$ cat config.mk
export PLATFORM = asap7
export DESIGN_NAME = cordic_sched
export DESIGN_NICKNAME = d
export VERILOG_FILES = /design/src/rtl/cordic_sched.sv
export SDC_FILE = /design/constraint.sdc
export NUM_CORES = 1
export LEC_CHECK = 0
export BUFFER_PORTS_ARGS = -buffer_cell BUFx3_ASAP7_75t_R
export CAP_MARGIN = 10
export CORE_ASPECT_RATIO = 2
export CORE_MARGIN = 1
export CORE_UTILIZATION = 37
export CORNER = BC
export CTS_CLUSTER_DIAMETER = 10
export DETAILED_ROUTE_END_ITERATION = 8
export PLACE_DENSITY = 0.86
export REMOVE_ABC_BUFFERS = 1
export SLEW_MARGIN = 0
export SYNTH_ARGS = -nofsm -noshare
export SYNTH_HDL_FRONTEND = slang
export SYNTH_SLANG_ARGS = --single-unit
$ cat constraint.sdc
# times in ps, capacitances in fF
create_clock -name clk -period 200 [get_ports clk]
set_clock_uncertainty 10 [all_clocks]
set_input_delay 0 -clock clk [delete_from_list [all_inputs] [get_ports clk]]
set_output_delay 0 -clock clk [all_outputs]
set_load 1 [all_outputs]
$ cat src/rtl/cordic_sched.sv
// cordic_sched: round-robin scheduler sharing one cordic pipeline between
// NUM_REQ requesters. Keeps cordic_start high while any op is in flight so the
// start-qualified stages stay aligned with the free-running reciprocal delay
// line. Results are registered and tagged with the requester id.
// Optional: define CORDIC_SCHED_PERF_EN to add perf_ops/perf_bubbles counters.
module cordic_sched #(
    parameter int NUM_REQ    = 4,
    parameter int DATA_WIDTH = 16,
    parameter int LATENCY    = 6,
    parameter int ID_W       = $clog2(NUM_REQ)
) (
    input  logic                             clk,
    input  logic                             rst,
    input  logic [NUM_REQ-1:0]               req_valid,
    output logic [NUM_REQ-1:0]               req_ready,
    input  logic [3*NUM_REQ-1:0]             req_mode,
    input  logic [4*NUM_REQ-1:0]             req_shift,
    input  logic [2*DATA_WIDTH*NUM_REQ-1:0]  req_opa,
    input  logic [2*DATA_WIDTH*NUM_REQ-1:0]  req_opb,
    output logic                             cordic_start,
    output logic [2:0]                       cordic_mode,
    output logic [3:0]                       cordic_shift,
    output logic [2*DATA_WIDTH-1:0]          cordic_opa,
    output logic [2*DATA_WIDTH-1:0]          cordic_opb,
    input  logic [2*DATA_WIDTH-1:0]          cordic_data,
    output logic                             rsp_valid,
    output logic [ID_W-1:0]                  rsp_id,
    output logic [2*DATA_WIDTH-1:0]          rsp_data
`ifdef CORDIC_SCHED_PERF_EN
    ,
    output logic [31:0]                      perf_ops,
    output logic [31:0]                      perf_bubbles
`endif
);

    localparam int W2 = 2 * DATA_WIDTH;

    logic [ID_W-1:0] rr_ptr;
    logic [ID_W-1:0] ptr_next;
    logic [ID_W-1:0] cand;
    logic [ID_W-1:0] grant;
    logic            found;
    logic            issue;
    logic [LATENCY:1] occ;
    logic [ID_W-1:0] id_pipe [1:LATENCY];

    // Round-robin search starting at rr_ptr; first valid requester wins.
    always_comb begin
        found = 1'b0;
        grant = '0;
        cand  = '0;
        for (int unsigned i = 0; i < NUM_REQ; i++) begin
            cand = ID_W'((int'(rr_ptr) + int'(i)) % NUM_REQ);
            if (!found && req_valid[cand]) begin
                found = 1'b1;
                grant = cand;
            end
        end
        issue     = found & ~rst;
        req_ready = issue ? (NUM_REQ'(1) << grant) : '0;
        ptr_next  = (grant == ID_W'(NUM_REQ - 1)) ? '0 : grant + 1'b1;
    end

    // Start covers the issue plus every op not yet at the last stage.
    always_comb begin
        cordic_start = issue | ((|occ[LATENCY-1:1]) & ~rst);
    end

    // Operand mux: granted slice on issue, zeros on bubbles and when idle.
    always_comb begin
        cordic_mode  = '0;
        cordic_shift = '0;
        cordic_opa   = '0;
        cordic_opb   = '0;
        for (int unsigned i = 0; i < NUM_REQ; i++) begin
            if (issue && grant == ID_W'(i)) begin
                cordic_mode  = req_mode[3*i +: 3];
                cordic_shift = req_shift[4*i +: 4];
                cordic_opa   = req_opa[W2*i +: W2];
                cordic_opb   = req_opb[W2*i +: W2];
            end
        end
    end

    // Pointer, occupancy/id tracker and result capture.
    always_ff @(posedge clk) begin
        if (rst) begin
            rr_ptr    <= '0;
            occ       <= '0;
            rsp_valid <= 1'b0;
            rsp_id    <= '0;
            rsp_data  <= '0;
            for (int unsigned k = 1; k <= LATENCY; k++) begin
                id_pipe[k] <= '0;
            end
        end else begin
            if (issue) begin
                rr_ptr <= ptr_next;
            end
            if (cordic_start) begin
                occ[1]     <= issue;
                id_pipe[1] <= grant;
                for (int unsigned k = 1; k < LATENCY; k++) begin
                    occ[k+1]     <= occ[k];
                    id_pipe[k+1] <= id_pipe[k];
                end
            end else begin
                // Only the last stage can be occupied here; it drains on capture.
                occ[LATENCY] <= 1'b0;
            end
            rsp_valid <= occ[LATENCY];
            if (occ[LATENCY]) begin
                rsp_data <= cordic_data;
                rsp_id   <= id_pipe[LATENCY];
            end
        end
    end

`ifdef CORDIC_SCHED_PERF_EN
    // Saturating counters of issues and bubble cycles.
    always_ff @(posedge clk) begin
        if (rst) begin
            perf_ops     <= '0;
            perf_bubbles <= '0;
        end else begin
            if (issue && perf_ops != '1) begin
                perf_ops <= perf_ops + 32'd1;
            end
            if (cordic_start && !issue && perf_bubbles != '1) begin
                perf_bubbles <= perf_bubbles + 32'd1;
            end
        end
    end
`endif

endmodule
==> summary.md <==
| Metric | Value |
|---|---|
| Outcome | `complete, but fails checks` |
| Failing checks | `setup timing` |
| Setup slack after layout | `-69.9 ps` |
| Slew of the pin with the lowest slew margin | `131 ps` |
| Grt ovf | `0` |
| Peak VDD IR | `7420 uV` |
| Vias in the first global route | `7808` |
| 1st-iter DRT viols | `265` |
| Clock Sinks | `55` |
| Estimated wirelength of the detail-placed design | `2.21 mm` |
| CP arrival | `260 ps` |
| H-tree Lvls | `2` |
| Fill count | `803` |
| Most common flop cell mapped by yosys | `DFFHQNx1` |
| Net count, final | `1379` |
| Seq/Total Area, Yosys | `0.254` |
| Sw power | `516 uW` |
| Clock tree buffer depth | `2` |
| ANT nets after route | `0` |
| Num rows | `68` |
| Synth cell types | `27` |
| Asr flop ratio synth | `0` |
| Antenna cells | `0` |
| First-pass GRT wire length | `4.21 mm` |
| Io pins | `433` |
| Combinational power share | `0.561` |
| Crit path max fanout | `16` |
| Pins Over Slew Limit | `0` |
| Port buffer count | `432` |
| Placer Congestion | `0.610` |
| Clock slew at reported path FFs | `23 ps` |
| Routed wire per std cell | `2.49 um` |
| Initial Util | `0.375` |
| CTS tree | `built` |
| Leakage | `78.6 nW` |
| FF+latch count, synth | `55` |
| R2r endpoint | `rr_ptr[1]` |
| Core ar. | `169 um2` |
| Critical-path top delay cell | `DFFHQNx1` |
| Synth top area share | `0.254` |
| Worst slew margin | `0.592` |
| Dpl cell area | `103 um2` |
| Vias per std cell | `7.00` |
| Cell area after synthesis | `63.2 um2` |
| Worst R2R Start | `rr_ptr[1]` |
| Skew-Pair Late Insertion Delay | `45 ps` |
| Area contributors post-synth | `DFFHQNx1 (25%), OA211x2 (20%), AO222x2 (20%)` |
| Crit. Startpoint | `rr_ptr[1]` |
| Hold Slack | `3.50 ps` |
| Worst reg2reg path depth | `7` |
| Max_cap viols | `0` |
| Total GRT Usage | `0.145` |
| Yosys warnings | `1` |
| CP Class | `flop to primary output` |
| P per Cell Area | `15200 nW/um2` |
| CP startpoint kind | `flop` |
| Commonest cells post-synth | `OA211x2 (107), AO21x1 (76), AO222x2 (71)` |
| First-pass iteration count of the detailed router | `7` |
| Internal power | `1.27 mW` |
| WP data required | `190 ps` |
| Hold Vio Cnt, Final | `0` |
| Drc violations | `0` |
| Die width | `11.2 um` |
| Tcrit/Tclk final | `1.35` |
| Setup TNS | `-4849 ps` |
| Num CTS Buffers | `5` |
| Cell at the root of the clock tree | `BUFx4` |
| Area of the multi-input gates | `39.3 um2` |
| Layout cell share with drive strength beyond 1 | `0.777` |
| Drt total wl | `2.97 mm` |
| DIE AREA | `230 um2` |
| CP Cell Sequence | `AND2x2 > AO21x1 > AO221x1 > AND3x4 > BUFx6f > AO222x2 > BUFx3` |
| Pin count of the biggest net entering global routing | `70` |
| Final Setup Violations | `75` |
| Vias after detailed routing | `8363` |
| Reg2Reg Setup Slack | `10 ps` |
| Register area | `16.1 um2` |
| Area growth syn-to-layout | `85.2%` |
| Design area | `117 um2` |
| Min Tclk post-route | `270 ps` |
| Worst Setup EP | `cordic_opa[9]` |
| Yosys top cell by area | `DFFHQNx1` |
| Slowest cell delay on critical path | `49 ps` |
| Fmax | `3710 MHz` |
| Switching Fraction | `0.289` |
| Min-Delay Path Class | `primary input to flop` |
| Share of total power in the clock network | `0.194` |
| Most common cell in the synthesized netlist | `OA211x2` |
| Post-Synthesis Cells | `494` |
| Critical Path Sink Type | `primary output` |
| RSZ-0062 raised after global routing | `true` |
| Reg power frac | `0.245` |
| Mean area per synthesized cell | `0.128 um2` |
| Die span in y | `20.5 um` |
-- critical path: cells and delay by family (launching register included) --
kind | cells | cell delay [ps]
AOI/OAI and AO/OA | 3 | 77
and+or+nand+nor | 2 | 50
DFF | 1 | 49
buffers and inverters | 2 | 35
-- registers in the layout, indices dropped and copies added (netlist names) --
register and flops:
rsp_data 32, id_pipe 12, occ 6, rr_ptr 2
rsp_id 2, rsp_valid 1
-- what timing repair did --
action,4_1_cts,5_1_grt
setup endpoints to repair,75,76
endpoints found under the hold margin,53,0
pin swaps,2,7
resized for setup,6,11
hold buffers,137,0
cloned,0,3
setup buffers,3,11
-- per-layer routing --
layer / vias up / wire length, um / global-route usage
M3: 842 / 1400 / 0.303
M1: 3114 / - / -
M5: 0 / 210 / 0.0494
M7: - / 0 / 0
M2: 4223 / 792 / 0.268
M4: 184 / 564 / 0.0862
M6: 0 / 0 / 0
-- worst min-delay path by stage --
stage / start / endpoint / slack [ps] / cells after the start
after floorplan: rst / occ[2] / -15 / 1
after global placement: rst / rsp_valid / 7 / 2
after detailed placement: rst / rsp_valid / 7 / 2
after CTS: rst / rr_ptr[0] / 2 / 6
after global routing: rst / rr_ptr[0] / 4 / 6
final: rst / rr_ptr[0] / 3 / 6
-- layout make-up --
cell class              instances  area share
well taps                     136      0.0339
flip-flops and latches         55       0.137
clock inverters                 1    0.000996
multi-input cells             327       0.336
inverters                      44      0.0167
repair buffers                624       0.464
clock buffers                   7      0.0118
-- placed cells by master, fill, tap and decap left out, types with 2 or more instances in the layout --
cell type | netlist | final
NAND2x1 | 36 | 36
INVx1 | 42 | 42
OAI21x1 | 2 | 2
BUFx6f | 10 | 16
BUFx24 | 0 | 2
BUFx4f | 8 | 3
OA211x2 | 107 | 107
NOR2x1 | 6 | 6
AO222x2 | 71 | 71
OAI22x1 | 11 | 11
BUFx3 | 4 | 463
BUFx2 | 46 | 138
BUFx4 | 0 | 5
DFFHQNx1 | 55 | 54
AO21x1 | 76 | 75
BUFx12f | 0 | 4
AND3x1 | 5 | 4
INVx2 | 2 | 2
-- power groups by stage --
| stage | registers (mW) | clock network (mW) | logic, mW |
|---|---|---|---|
| 2_1_floorplan | 0.456 | 0 | 0.459 |
| 3_5_place_dp | 0.455 | 0 | 0.905 |
| 5_1_grt | 0.439 | 0.355 | 1.03 |
| 4_1_cts | 0.437 | 0.346 | 0.966 |
| 6_report | 0.438 | 0.346 | 1.00 |
| 3_3_place_gp | 0.454 | 0 | 0.899 |
-- through the flow --
stage	total power [mW]	setup WS (ps)	cells	util
2_1_floorplan	0.915	-362	426	-
6_report	1.78	-69.9	1194	0.695
4_1_cts	1.75	-63.7	1180	0.684
3_3_place_gp	1.35	-15.6	1032	0.612
5_1_grt	1.82	-75.8	1194	0.695
3_5_place_dp	1.36	-18.8	1032	0.612
-- kinds of logic after synthesis --
kind of cell           Yosys count  synth area share
and+or+nand+nor                 56            0.0817
AOI/OAI and AO/OA              271             0.537
DFF                             55             0.254
buffers and inverters          112             0.127
Note: power is estimated with default switching activity, not from simulation.
